### src/rtl/ifid_queue_if.sv
// Fetch/decode handshake bundle for ifid_queue.
// slave = queue side, master = fetch/decode environment side.
interface ifid_queue_if #(
  parameter int CNT_W = 16
);
  logic             if_valid_in;
  logic             if_halt_in;
  logic [31:0]      if_pc_in;
  logic [31:0]      if_pc4_in;
  logic [31:0]      if_instr_in;
  logic             if_ready_out;
  logic             flush_in;
  logic             id_ready_in;
  logic             id_valid_out;
  logic             id_halt_out;
  logic [31:0]      id_pc_out;
  logic [31:0]      id_pc4_out;
  logic [31:0]      id_instr_out;
  logic [CNT_W-1:0] stall_cnt_out;

  modport slave (
    input  if_valid_in, if_halt_in,
    input  if_pc_in, if_pc4_in, if_instr_in,
    input  flush_in, id_ready_in,
    output if_ready_out, id_valid_out,
    output id_halt_out, id_pc_out,
    output id_pc4_out, id_instr_out,
    output stall_cnt_out
  );

  modport master (
    output if_valid_in, if_halt_in,
    output if_pc_in, if_pc4_in, if_instr_in,
    output flush_in, id_ready_in,
    input  if_ready_out, id_valid_out,
    input  id_halt_out, id_pc_out,
    input  id_pc4_out, id_instr_out,
    input  stall_cnt_out
  );
endinterface

### src/rtl/ifid_queue.sv
// IF->ID decoupling FIFO with flush, halt blocking and stall counter.
// Define IFID_BYPASS_EN for a zero-latency bypass when the queue is empty.
module ifid_queue #(
  parameter int DEPTH = 2,
  parameter int CNT_W = 16
) (
  input  logic        clk,
  input  logic        rst,
  ifid_queue_if.slave bus
);
  localparam int AW = $clog2(DEPTH);
  localparam logic [AW:0] FULL = (AW+1)'(DEPTH);

  typedef struct packed {
    logic        halt;
    logic [31:0] pc;
    logic [31:0] pc4;
    logic [31:0] instr;
  } ent_t;

  ent_t             mem_q [DEPTH];
  logic [AW-1:0]    rd_q, rd_d;
  logic [AW-1:0]    wr_q, wr_d;
  logic [AW:0]      cnt_q, cnt_d;
  logic             halt_q, halt_d;
  logic [CNT_W-1:0] stall_q, stall_d;

  logic empty, ready, valid;
  logic acc, byp, push, pop, stall;
  ent_t in_e, head_e, out_e;

  assign in_e  = {bus.if_halt_in, bus.if_pc_in,
                  bus.if_pc4_in, bus.if_instr_in};
  assign empty = (cnt_q == '0);
  // Registered count only: a same-cycle pop never frees a slot.
  assign ready = ~rst & (cnt_q < FULL) & ~halt_q;
  assign acc   = bus.if_valid_in & ready & ~bus.flush_in;

`ifdef IFID_BYPASS_EN
  assign byp = acc & empty & bus.id_ready_in;
`else
  assign byp = 1'b0;
`endif

  assign push   = acc & ~byp;
  assign pop    = ~empty & bus.id_ready_in & ~bus.flush_in;
  assign valid  = ~empty | byp;
  assign stall  = valid & ~bus.id_ready_in;
  assign head_e = empty ? '0 : mem_q[rd_q];
  assign out_e  = byp ? in_e : head_e;

  always_comb begin
    rd_d    = rd_q;
    wr_d    = wr_q;
    cnt_d   = cnt_q;
    halt_d  = halt_q;
    stall_d = stall_q;
    if (stall && stall_q != '1)
      stall_d = stall_q + CNT_W'(1);
    if (bus.flush_in) begin
      rd_d   = '0;
      wr_d   = '0;
      cnt_d  = '0;
      halt_d = 1'b0;
    end else begin
      if (push)
        wr_d = wr_q + AW'(1);
      if (pop)
        rd_d = rd_q + AW'(1);
      cnt_d = cnt_q + (AW+1)'(push)
                    - (AW+1)'(pop);
      // A bypassed halt blocks fetch too.
      if (acc & bus.if_halt_in)
        halt_d = 1'b1;
    end
  end

  always_ff @(posedge clk or posedge rst) begin
    if (rst) begin
      rd_q    <= '0;
      wr_q    <= '0;
      cnt_q   <= '0;
      halt_q  <= 1'b0;
      stall_q <= '0;
    end else begin
      rd_q    <= rd_d;
      wr_q    <= wr_d;
      cnt_q   <= cnt_d;
      halt_q  <= halt_d;
      stall_q <= stall_d;
    end
  end

  always_ff @(posedge clk) begin
    if (push)
      mem_q[wr_q] <= in_e;
  end

  assign bus.if_ready_out  = ready;
  assign bus.id_valid_out  = valid;
  assign bus.id_halt_out   = out_e.halt;
  assign bus.id_pc_out     = out_e.pc;
  assign bus.id_pc4_out    = out_e.pc4;
  assign bus.id_instr_out  = out_e.instr;
  assign bus.stall_cnt_out = stall_q;
endmodule

### src/flat_wrapper.sv
// flat-port wrapper written by rule: the top's interface ports become plain ports
module ifid_queue_flat 
#(
  parameter int DEPTH = 2,
  parameter int CNT_W = 16
)
  (clk, rst, bus_if_valid_in, bus_if_halt_in, bus_if_pc_in, bus_if_pc4_in, bus_if_instr_in, bus_flush_in, bus_id_ready_in, bus_if_ready_out, bus_id_valid_out, bus_id_halt_out, bus_id_pc_out, bus_id_pc4_out, bus_id_instr_out, bus_stall_cnt_out);
  ifid_queue_if #(.CNT_W(CNT_W)) bus_i ();
  input  logic clk;
  input  logic rst;
  input wire logic [$bits(bus_i.if_valid_in)-1:0] bus_if_valid_in;
  input wire logic [$bits(bus_i.if_halt_in)-1:0] bus_if_halt_in;
  input wire logic [$bits(bus_i.if_pc_in)-1:0] bus_if_pc_in;
  input wire logic [$bits(bus_i.if_pc4_in)-1:0] bus_if_pc4_in;
  input wire logic [$bits(bus_i.if_instr_in)-1:0] bus_if_instr_in;
  input wire logic [$bits(bus_i.flush_in)-1:0] bus_flush_in;
  input wire logic [$bits(bus_i.id_ready_in)-1:0] bus_id_ready_in;
  output wire logic [$bits(bus_i.if_ready_out)-1:0] bus_if_ready_out;
  output wire logic [$bits(bus_i.id_valid_out)-1:0] bus_id_valid_out;
  output wire logic [$bits(bus_i.id_halt_out)-1:0] bus_id_halt_out;
  output wire logic [$bits(bus_i.id_pc_out)-1:0] bus_id_pc_out;
  output wire logic [$bits(bus_i.id_pc4_out)-1:0] bus_id_pc4_out;
  output wire logic [$bits(bus_i.id_instr_out)-1:0] bus_id_instr_out;
  output wire logic [$bits(bus_i.stall_cnt_out)-1:0] bus_stall_cnt_out;
  assign bus_i.if_valid_in = bus_if_valid_in;
  assign bus_i.if_halt_in = bus_if_halt_in;
  assign bus_i.if_pc_in = bus_if_pc_in;
  assign bus_i.if_pc4_in = bus_if_pc4_in;
  assign bus_i.if_instr_in = bus_if_instr_in;
  assign bus_i.flush_in = bus_flush_in;
  assign bus_i.id_ready_in = bus_id_ready_in;
  assign bus_if_ready_out = bus_i.if_ready_out;
  assign bus_id_valid_out = bus_i.id_valid_out;
  assign bus_id_halt_out = bus_i.id_halt_out;
  assign bus_id_pc_out = bus_i.id_pc_out;
  assign bus_id_pc4_out = bus_i.id_pc4_out;
  assign bus_id_instr_out = bus_i.id_instr_out;
  assign bus_stall_cnt_out = bus_i.stall_cnt_out;
  ifid_queue #(.DEPTH(DEPTH), .CNT_W(CNT_W)) u_core (.clk(clk), .rst(rst), .bus(bus_i));
endmodule
### config.mk
export PLATFORM = asap7
export DESIGN_NAME = ifid_queue_flat
export DESIGN_NICKNAME = d
export VERILOG_FILES = /design/src/rtl/ifid_queue_if.sv /design/src/rtl/ifid_queue.sv /design/src/flat_wrapper.sv
export SDC_FILE = /design/constraint.sdc
export NUM_CORES = 1
export LEC_CHECK = 0
export BUFFER_PORTS_ARGS = -buffer_cell BUFx2_ASAP7_75t_R
export CAP_MARGIN = 20
export CORE_ASPECT_RATIO = 0.7
export CORE_MARGIN = 2
export CORE_UTILIZATION = 46
export CORNER = WC
export CTS_CLUSTER_DIAMETER = 30
export CTS_CLUSTER_SIZE = 20
export DETAILED_ROUTE_END_ITERATION = 12
export PLACE_DENSITY = 0.69
export SETUP_SLACK_MARGIN = 50.0
export SYNTH_ARGS = -nofsm -noshare
export SYNTH_HDL_FRONTEND = slang
export SYNTH_SLANG_ARGS = --single-unit
export TNS_END_PERCENT = 100
### constraint.sdc
# times in ps, capacitances in fF
create_clock -name clk -period 380 [get_ports clk]
set_clock_uncertainty 5 [all_clocks]
set_input_delay 0 -clock clk [delete_from_list [all_inputs] [get_ports clk]]
set_output_delay 0 -clock clk [all_outputs]
set_load 0.5 [all_outputs]
# After elaboration in Yosys (flattened, before gate mapping)
# Memories as Yosys holds them, arrays and structs flattened.
# Cells that the tools add are included.
# totals
out_inout_bits	115
register_bits	21
memories	1
wordCells	41
in_bits	102
ram_bits	194
# op_classes
reduce_logical	5
bitwise_logic	13
order_cmp	1
muxes	10
addsub	5
eq_ne	1
# mem_list
memory	depth	width	read_ports	rd_clocked_by_memory_dff	write_ports	line	rtl
u_core.mem_q	2	97	1	0	1	ifid_queue.sv:21	ent_t mem_q [DEPTH];
# ops
op	count
$mux W97	1
$add A16 B1 Y16 const B	1
$ne A16 B16 Y1 const B	1
$and A1 B1 Y1	8
$mux W1	8
$reduce_bool A2 Y1	3
$not A1 Y1	5
$add A1 B1 Y1 const B	2
$add A2 B1 Y2	1
$logic_not A2 Y1	1
$lt A2 B2 Y1 const B	1
$mux W2	1
$sub A2 B1 Y2	1
$logic_and A1 B1 Y1	1

# Logic depth before layout (Yosys ltp)
# Gate-level depths: netlist (run 1).
# depth
depth_word	8
ltp_mapped	6
mapped_depth_nobuf	4

# Least setup slack after synthesis (run 1)
# No wires, ideal clock.
# synth_path
kind	reg-to-reg
startpoint	reg u_core.stall_q[9], in the netlist u_core.bus.stall_cnt_out[9]
endpoint	reg u_core.stall_q[3], in the netlist u_core.bus.stall_cnt_out[3]
slack_ps	-25.2
setup_ps	39.4
path_stages_with_launch	6
t_arrival_ps	360.8
n_path_buf	1
required_time_ps	335.6
period_less_slack_ps	405.2
cell_sequence	DFFASRHQNx1 OR4x1 OR4x1 BUFx6f OA211x2 XNOR2x1
# synth_via
elab_chain_len	2
# synth_rtl
element	line	rtl
from (decl)	ifid_queue.sv:26	logic [CNT_W-1:0] stall_q, stall_d;
from (signal assigned)	ifid_queue.sv:90	stall_q <= stall_d;
$ne A16 B16 Y1	ifid_queue.sv:58	if (stall && stall_q != '1)
$logic_and A1 B1 Y1	ifid_queue.sv:58	
# Every way passes these cells.
# A chain may end at the register's enable or synchronous reset.

# Worst setup path after layout (run 1)
# layout_path
startpoint	reg u_core.rd_q
endpoint	out bus_id_pc4_out[19]
# layout_via
elab_chain_len	2
# layout_rtl
element	line	rtl
from (decl)	ifid_queue.sv:22	logic [AW-1:0] rd_q, rd_d;
from (signal assigned)	ifid_queue.sv:86	rd_q <= rd_d;
$mem_v2 Z2 W97	--	
$mux W97	ifid_queue.sv:49	assign head_e = empty ? '0 : mem_q[rd_q];
to (decl)	flat_wrapper.sv:22	output wire logic [$bits(bus_i.id_pc4_out)-1:0] bus_id_pc4_out;
# Every way passes these cells.

==> flow_summary.ini, run 1 <==
[run_status]
status = finished with violations
violations = negative setup slack

[drt]
avgRoutedWirePerCell_um = 2.259
first_pass_iters = 4
vias = 13485
route.detailed.drc = 0
ant_nets = 0
drt_first_iter_violations = 227
totalWireLength_um = 4569
via_per_inst = 6.666

[sta]
slew_headroom = 0.5856
fin_crit_ps = 461.1
tightest_slew_ps = 132.6
drv_slew = 0
fmax_ghz = 2.169
rsz0062_at_grt = yes
hold_viol_final = 0
layout_setup_ws_ps = -81.09
period_share = 1.213
setup_viol = 285
finalSetupTns_ps = -9835

[placed_design]
pre_cts_slack_ps = -23.90
io_buffers = 216
dp_hpwl_um = 2227
place_congestion = 0.5337
placedCellCount = 1408

[cts]
cts_tree = done
clkSinkCount = 215
cts_max_level = 1
cts_buffers = 14
root_buffer = BUFx4
cts.clk_slew.worst_paths_ps = 37
clockBufferDepth = 3
worstSkewPairLatency_ps = 130

[floorplanning]
start_util = 0.4719
core-area_um2 = 309.4
die_w_um = 25.29
io_pins = 217
die_h_um = 18.91
fp-row-count = 54
fp.dieArea_um2 = 478.2

[grt]
grt_max_degree = 55
grt_pass1_wl_um = 5669
grt_use_total = 0.08888
grt_pass1_vias = 11003
grt-ovfl-total = 0

[min_path]
min_path_cells = 6
hp-class = in2reg
hold_start = bus_if_pc4_in[5]
min_to = u_core.mem_q[0][37]

[cells_and_area]
utilization = 0.7528
instances_no_fill = 2023
area_growth_pct = 59.51
n_antenna_cell = 0
drive_gt1_frac = 0.6292
fillCellCount = 1105
nNetsFinal = 2014

[critical_path]
worstReg2RegStart = u_core.cnt_q[1]
endpoint_kind = output pin
r2r_cells = 7
crit_path_start_kind = register
ff2ff_setup_slack_ps = -36
r2r_end = u_core.bus.stall_cnt_out[12]
critPathMaxFanout = 31
cp.arrival_ps = 456
critPathKind = reg2out
required_ps = 375

[yosys]
avgSynthCellArea_um2 = 0.1251
synth_seq_area_share = 0.4419
syn_inst = 1167
synth_flop_cell = DFFHQNx1
yosysMostFrequentCell = NOR2x1
synth_top_area_share = 0.3874
synth_warnings = 1
ys_types = 30
yosysTopAreaCell = DFFHQNx1
yosys-top-cells-area = DFFHQNx1 39%, NOR2x1 12%, AO21x1 12%, OA211x2 8.0%, BUFx2 7.8%
syn-cell-area_um2 = 146.0
async_flop_share = 0.09767
yosys-top-cells-count = 199 x NOR2x1, 196 x AO21x1, 194 x DFFHQNx1, 156 x BUFx2, 123 x INVx1
ys_seq_elements = 215

[power]
ir_worst_vdd_uv = 4184
leakagePower_nw = 3570
total_power_w = 0.002016
power_density_mw_per_mm2 = 8656

[flow_run]
cap_violations = 0
-- sequential cells by signal, indices dropped and copies added (netlist names) --
signal and cells:
u_core.mem_q 194, u_core.bus.stall_cnt_out 16, u_core.cnt_q 2, u_core.halt_q 1
u_core.rd_q 1, u_core.wr_q 1
-- cells by family after synthesis --
kind of cell / share of synthesized area
buffers and inverters: 0.1325
xor gates and xnor gates: 0.01618
and+or+nand+nor: 0.2034
AOI/OAI and AO/OA: 0.2057
DFF: 0.4419
other: 0.0002996
-- area by class of cell --
cell class                 instances  area, µm²  share of cell area
tie                               21     0.9185            0.003944
inverter                         124      5.555             0.02385
tap                              108      3.149             0.01352
clock buffer                      19      3.062             0.01315
timing repair buffer             883      83.35              0.3579
sequential                       215      64.53              0.2771
multi-input combinational        653      72.35              0.3106
-- where the power goes --
| part | total (W) | internal, W | switching (W) |
|---|---|---|---|
| Sequential | 0.000990 | 0.000814 | 0.000176 |
| Clock | 0.000287 | 0.000122 | 0.000165 |
| Combinational | 0.000739 | 0.000464 | 0.000272 |
-- worst max-delay path: stages, from the launching register on --
cell and delay (ps):
DFFASRHQNx1 105, BUFx6f 44, BUFx16f 40, NAND2x1 38, OA211x2 43, BUFx2 28
-- worst max-delay path by stage --
stage,from,end,slack (ps)
final,u_core.rd_q,bus_id_pc4_out[19],-81
after global routing,u_core.cnt_q[1],bus_id_instr_out[26],-94
after global placement,u_core.bus.stall_cnt_out[13],u_core.bus.stall_cnt_out[13],-20
after detailed placement,u_core.bus.stall_cnt_out[14],u_core.bus.stall_cnt_out[13],-24
after floorplan,u_core.bus.stall_cnt_out[9],u_core.bus.stall_cnt_out[3],-24
after CTS,u_core.rd_q,bus_id_instr_out[28],-70
-- per-stage QoR --
| step | area (µm²) | hold slack [ps] |
|---|---|---|
| final | 232.9 | 9.795 |
| after global routing | 232.9 | 1.996 |
| after CTS | 205.1 | -106.5 |
| after global placement | 167.6 | 8.749 |
| after floorplan | 159.9 | 1.280 |
| after detailed placement | 167.6 | 8.099 |
-- what timing repair did --
item,in CTS,in global routing
gates cloned,21,27
hold buffers,296,205
setup endpoints to repair,314,327
hold endpoints to repair,235,129
setup buffers,22,25
pin swaps,64,27
gates resized for setup,228,162
-- layout by cell type (no fill, tap or decap), types with 2 or more instances in the layout --
| master | count |
|---|---|
| BUFx4f | 8 |
| AND5x1 | 2 |
| AND3x2 | 2 |
| DFFHQNx1 | 194 |
| OA211x2 | 100 |
| NOR2x1 | 52 |
| BUFx12f | 76 |
| AOI21x1 | 3 |
| BUFx16f | 3 |
| BUFx4 | 3 |
| OA21x2 | 5 |
| INVx2 | 5 |
| AO21x1 | 195 |
| OR4x1 | 8 |
| XNOR2x2 | 5 |
| AND4x1 | 2 |
| DFFASRHQNx1 | 21 |
| OR3x1 | 2 |
| NAND2x1 | 76 |
| NAND2x2 | 23 |
| NOR2x2 | 147 |
| BUFx3 | 87 |
| BUFx6f | 28 |
| XNOR2x1 | 8 |
| INVx3 | 2 |
| AND3x1 | 3 |
| INVx1 | 117 |
| TIEHIx1 | 21 |
| AND2x2 | 6 |
| BUFx8 | 12 |
| BUFx2 | 682 |
| AND5x2 | 2 |
| OR5x1 | 2 |
-- metal layers --
metal  GRT usage  vias to the layer above  wire length (µm)
M1             -                     5117                 -
M4       0.03226                      164               501
M7             0                        -                 0
M6             0                        0                 0
M5       0.02703                        0               219
M2        0.1882                     7228              1510
M3        0.1847                      976              2337
(Power assumes the default switching activity.)
==> inputs of run 2 (changes only) <==
PLACE_DENSITY = 0.66   (was 0.69)
clock period = 475 ps   (was 380 ps; I/O delays follow)
==> flow_summary.ini, run 2 (synthesized netlist as in run 1, its figures left out) <==
[sta]
drv_slew = 0
hold_viol_final = 0
slew_headroom = 0.4483
rsz0062_at_grt = yes
period_share = 0.9517
fin_crit_ps = 452.1
fmax_ghz = 2.212
setup_viol = 0
tightest_slew_ps = 176.5

[cells_and_area]
largest_reg_flops = 194
n_antenna_cell = 0
postLayoutCellArea_um2 = 201.6
final_common_cell = BUFx2
drive_gt1_frac = 0.5148
mostFrequentLayoutCells = 747 x BUFx2, 199 x NOR2x1, 196 x AO21x1
area_growth_pct = 38.06
nNetsFinal = 1929
top_register = u_core.mem_q
utilization = 0.6515

[floorplanning]
core-area_um2 = 309.4
fp.dieArea_um2 = 478.2
fp-row-count = 54
io_pins = 217
start_util = 0.4719
die_w_um = 25.29
die_h_um = 18.91

[grt]
grt-ovfl-total = 0
grt_pass1_wl_um = 5248
grt_pass1_vias = 10094
m4_usage = 0.03202
use_m2 = 0.1879
grt-busiest-layer = M2
grt_use_total = 0.08239
grt_max_degree = 61
grt_use_m3 = 0.1607

[drt]
avgRoutedWirePerCell_um = 1.930
route.detailed.drc = 0
vias = 12192
drt_first_iter_violations = 291
via_per_inst = 6.291
totalWireLength_um = 3741
ant_nets = 0
first_pass_iters = 4

[cts]
cts_buffers = 14
cts_max_level = 1
worstSkewPairLatency_ps = 132
clkSinkCount = 215
root_buffer = BUFx4
clockBufferDepth = 3
cts_tree = done
cts.clk_slew.worst_paths_ps = 34

[min_path]
hp-class = in2reg

[critical_path]
cp.arrival_ps = 447
critPathMaxStageDelay_ps = 90
endpoint_kind = output pin
critPathMaxFanout = 19
crit_chain = BUFx6f -> BUFx6f -> BUFx12f -> NAND2x1 -> OA211x2 -> BUFx2
crit_path_start_kind = register
critPathKind = reg2out
cpMostUsedCell = BUFx6f
crit_path_top_delay_cell = DFFASRHQNx1
required_ps = 470

[placed_design]
io_buffers = 216
place_congestion = 0.5383
place_area_um2 = 155.7
dp_hpwl_um = 2124

[run_status]
status = complete, no violations

[power]
total_power_w = 0.001450
ir_worst_vdd_uv = 4457
power_density_mw_per_mm2 = 7193
leakagePower_nw = 2514

[flow_run]
cap_violations = 0
==> run 2: what timing repair did <==
action	CTS	global route
hold buffers	286	226
pin swaps	1	1
gates resized for setup	57	10
setup buffers	16	5
hold endpoints to repair	235	134
gates cloned	9	2
setup endpoints to repair	114	162
==> run 2: metal layers <==
layer	share of wire	routed length [µm]	vias to the layer above
M7	0	0	-
M6	0	0	0
M5	0.041	154	2
M4	0.10	392	162
M3	0.49	1818	705
M2	0.37	1376	6378
M1	-	-	4945
==> run 2: worst paths after layout <==
path	slack, ps	to	startpoint	depth (start not counted)
setup / recovery	23	bus_id_pc4_out[7]	u_core.rd_q	6
hold / removal	18	u_core.rd_q	bus_id_ready_in	6
setup reg to reg	62	u_core.bus.stall_cnt_out[13]	u_core.bus.stall_cnt_out[12]	4
hold reg to reg	89	u_core.bus.stall_cnt_out[4]	u_core.bus.stall_cnt_out[4]	1
max in group asynchronous	386	u_core.bus.stall_cnt_out[4]	rst	7
min in group asynchronous	28	u_core.bus.stall_cnt_out[13]	rst	7
==> run 2: metrics by stage <==
step	hold WS (ps)	TNS (ps)	worst slack, ps	instances
global placement	35.37	0	52.73	1375
floorplan	1.927	0	69.82	1187
detailed placement	35.12	0	46.84	1375
global route	8.872	-3.805	-1.981	1938
finish	18.41	0	22.93	1938
CTS	-107.1	0	15.93	1705
==> run 2: critical path: cells and delay by family, from the launching register on <==
family / cells / cell delay [ps]
simple gates: 1 / 17
compound gates: 1 / 59
buf+inv: 4 / 141
flops: 1 / 90
==> run 2: cell type report <==
type / instances / area (µm²)
Inverter: 124 / 5.438
Timing Repair Buffer: 799 / 62.33
Multi-Input combinational cell: 652 / 62.17
Clock buffer: 19 / 3.062
Fill cell: 1416 / 107.8
Sequential cell: 215 / 64.53
Tie cell: 21 / 0.9185
Tap cell: 108 / 3.149
==> run 2: power by group <==
group          switching, W  leakage [nW]  internal (W)  total [W]
Sequential         0.000109           655      0.000651   0.000760
Clock              0.000128          57.3     0.0000975   0.000225
Combinational      0.000179          1800      0.000284   0.000464
Total              0.000415          2510       0.00103    0.00145
==> inputs of run 3 (changes only) <==
CORE_UTILIZATION = 30   (was 46)
PLACE_DENSITY = 0.47   (was 0.66)
==> flow_summary.ini, run 3 (synthesized netlist as in run 1, its figures left out) <==
[grt]
grt_use_total = 0.06371
grt-ovfl-total = 0
grt_max_degree = 39
grt_pass1_wl_um = 5667
grt_pass1_vias = 10517

[critical_path]
cp.arrival_ps = 430
critPathKind = reg2out
endpoint_kind = output pin
crit_path_start_kind = register
required_ps = 470
critPathMaxFanout = 8

[power]
leakagePower_nw = 2661
seqPwrFrac = 0.489
power.switching_w = 0.0004281
power.share.combinational = 0.306
internal-power_w = 0.001123
ir_worst_vdd_uv = 3351
power_density_mw_per_mm2 = 7632
p_sw_frac = 0.2755
pwr-share-clk = 0.205

[sta]
rsz0062_at_grt = yes
period_share = 0.9154
tightest_slew_ps = 131.1
finalSetupTns_ps = 0
fin_crit_ps = 434.8
setup_viol = 0
slew_headroom = 0.5902
fmax_ghz = 2.300
drv_slew = 0
hold_viol_final = 0
hold_slack_ps = 7.833

[placed_design]
placedCellCount = 1439
dp_hpwl_um = 2300
place_congestion = 0.5309
io_buffers = 216

[cells_and_area]
fillCellCount = 2361
nNetsFinal = 1858
n_antenna_cell = 0
final_common_cell = BUFx2
largest_reg_flops = 194
area_growth_pct = 39.42
mostFrequentLayoutCells = 623 x BUFx2, 199 x NOR2x1, 196 x AO21x1
top_register = u_core.mem_q
drive_gt1_frac = 0.4957
instances_no_fill = 1927

[drt]
ant_nets = 0
dr_wl_m3_um = 1778
wl_m2_um = 1603
vias = 11661
via_per_inst = 6.051
route.detailed.drc = 0
drt_first_iter_violations = 137
totalWireLength_um = 3879
dr_wl_m4_um = 293
avgRoutedWirePerCell_um = 2.013
first_pass_iters = 3

[floorplanning]
start_util = 0.3069
die_w_um = 30.37
fp-row-count = 67
fp.dieArea_um2 = 682.0
core-area_um2 = 475.7
die_h_um = 22.46
io_pins = 217

[cts]
cts_buffers = 14
clkSinkCount = 215
cts_max_level = 1
cts.clk_slew.worst_paths_ps = 23
worstSkewPairLatency_ps = 118
cts_tree = done
clockBufferDepth = 3
root_buffer = BUFx8

[min_path]
hp-class = in2reg

[flow_run]
cap_violations = 0

[run_status]
status = complete, no violations
==> run 3: cell types whose count changed in the layout (fill, tap and decap cells not counted) <==
cell | previous run | this run
BUFx6f | 15 | 19
BUFx8 | 12 | 3
BUFx3 | 20 | 58
BUFx12f | 12 | 24
NAND2x1 | 98 | 97
BUFx4f | 5 | 2
BUFx10 | 1 | 2
BUFx4 | 4 | 0
BUFx5 | 1 | 2
BUFx16f | 0 | 13
BUFx2 | 747 | 623
NAND2x2 | 1 | 2
==> run 3: path summary, 6_finish.rpt <==
kind | from | to | slack, ps | cells past startpoint
min | bus_flush_in | u_core.halt_q | 8 | 6
min reg2reg | u_core.bus.stall_cnt_out[4] | u_core.bus.stall_cnt_out[4] | 87 | 1
max | u_core.cnt_q[1] | bus_id_pc4_out[5] | 40 | 6
min in group asynchronous | rst | u_core.halt_q | 25 | 7
max reg2reg | u_core.halt_q | u_core.mem_q[0][68] | 63 | 7
max in group asynchronous | rst | u_core.bus.stall_cnt_out[15] | 362 | 7
==> run 3: final cells by class <==
| class | count | area [µm²] | share of cell area |
|---|---|---|---|
| flip-flops and latches | 215 | 64.53 | 0.3170 |
| multi-input cells | 652 | 62.23 | 0.3057 |
| clock buffers | 19 | 5.030 | 0.02471 |
| tie cells | 21 | 0.9185 | 0.004512 |
| inverters | 124 | 5.438 | 0.02671 |
| well taps | 168 | 4.899 | 0.02406 |
| repair buffers | 728 | 60.54 | 0.2974 |
==> run 3: metal layers <==
layer / vias up / track usage / part of all wire
M3: 476 / 0.1235 / 0.46
M5: 2 / 0.01814 / 0.052
M4: 173 / 0.02452 / 0.076
M2: 6209 / 0.1446 / 0.41
M6: 0 / 0 / 0
M7: - / 0 / 0
M1: 4801 / - / -
==> run 3: repair_timing <==
item | in CTS | in global routing
hold buffers | 300 | 134
cloned | 21 | 3
setup buffers | 10 | 1
resized for setup | 130 | 29
pin swaps | 3 | 6
setup endpoints to repair | 99 | 115
endpoints found under the hold margin | 227 | 85
==> run 3: metrics by stage <==
step / utilization / worst slack [ps] / instance area, µm² / power (W)
after floorplan: - / 69.82 / 146.9 / 0.001091
after global placement: 0.3319 / 53.60 / 157.9 / 0.001158
after detailed placement: 0.3319 / 55.28 / 157.9 / 0.001159
after CTS: 0.4048 / 33.96 / 192.6 / 0.001546
after global routing: 0.4279 / 21.46 / 203.6 / 0.001615
final: 0.4279 / 40.16 / 203.6 / 0.001554
==> run 3: power by group through the flow <==
stage | combinational, W | sequential, W | clock [W]
3_5_place_dp | 0.000387 | 0.000773 | 0
4_1_cts | 0.000459 | 0.000760 | 0.000327
5_1_grt | 0.000507 | 0.000769 | 0.000339
2_1_floorplan | 0.000325 | 0.000766 | 0
6_report | 0.000475 | 0.000759 | 0.000319
3_3_place_gp | 0.000385 | 0.000773 | 0
==> run 3: critical path, cell delays in order, from the launching register on <==
cell and delay [ps]:
DFFASRHQNx1 88, BUFx3 36, NAND2x2 18, BUFx12f 35, BUFx6f 37, OA211x2 53
BUFx2 33
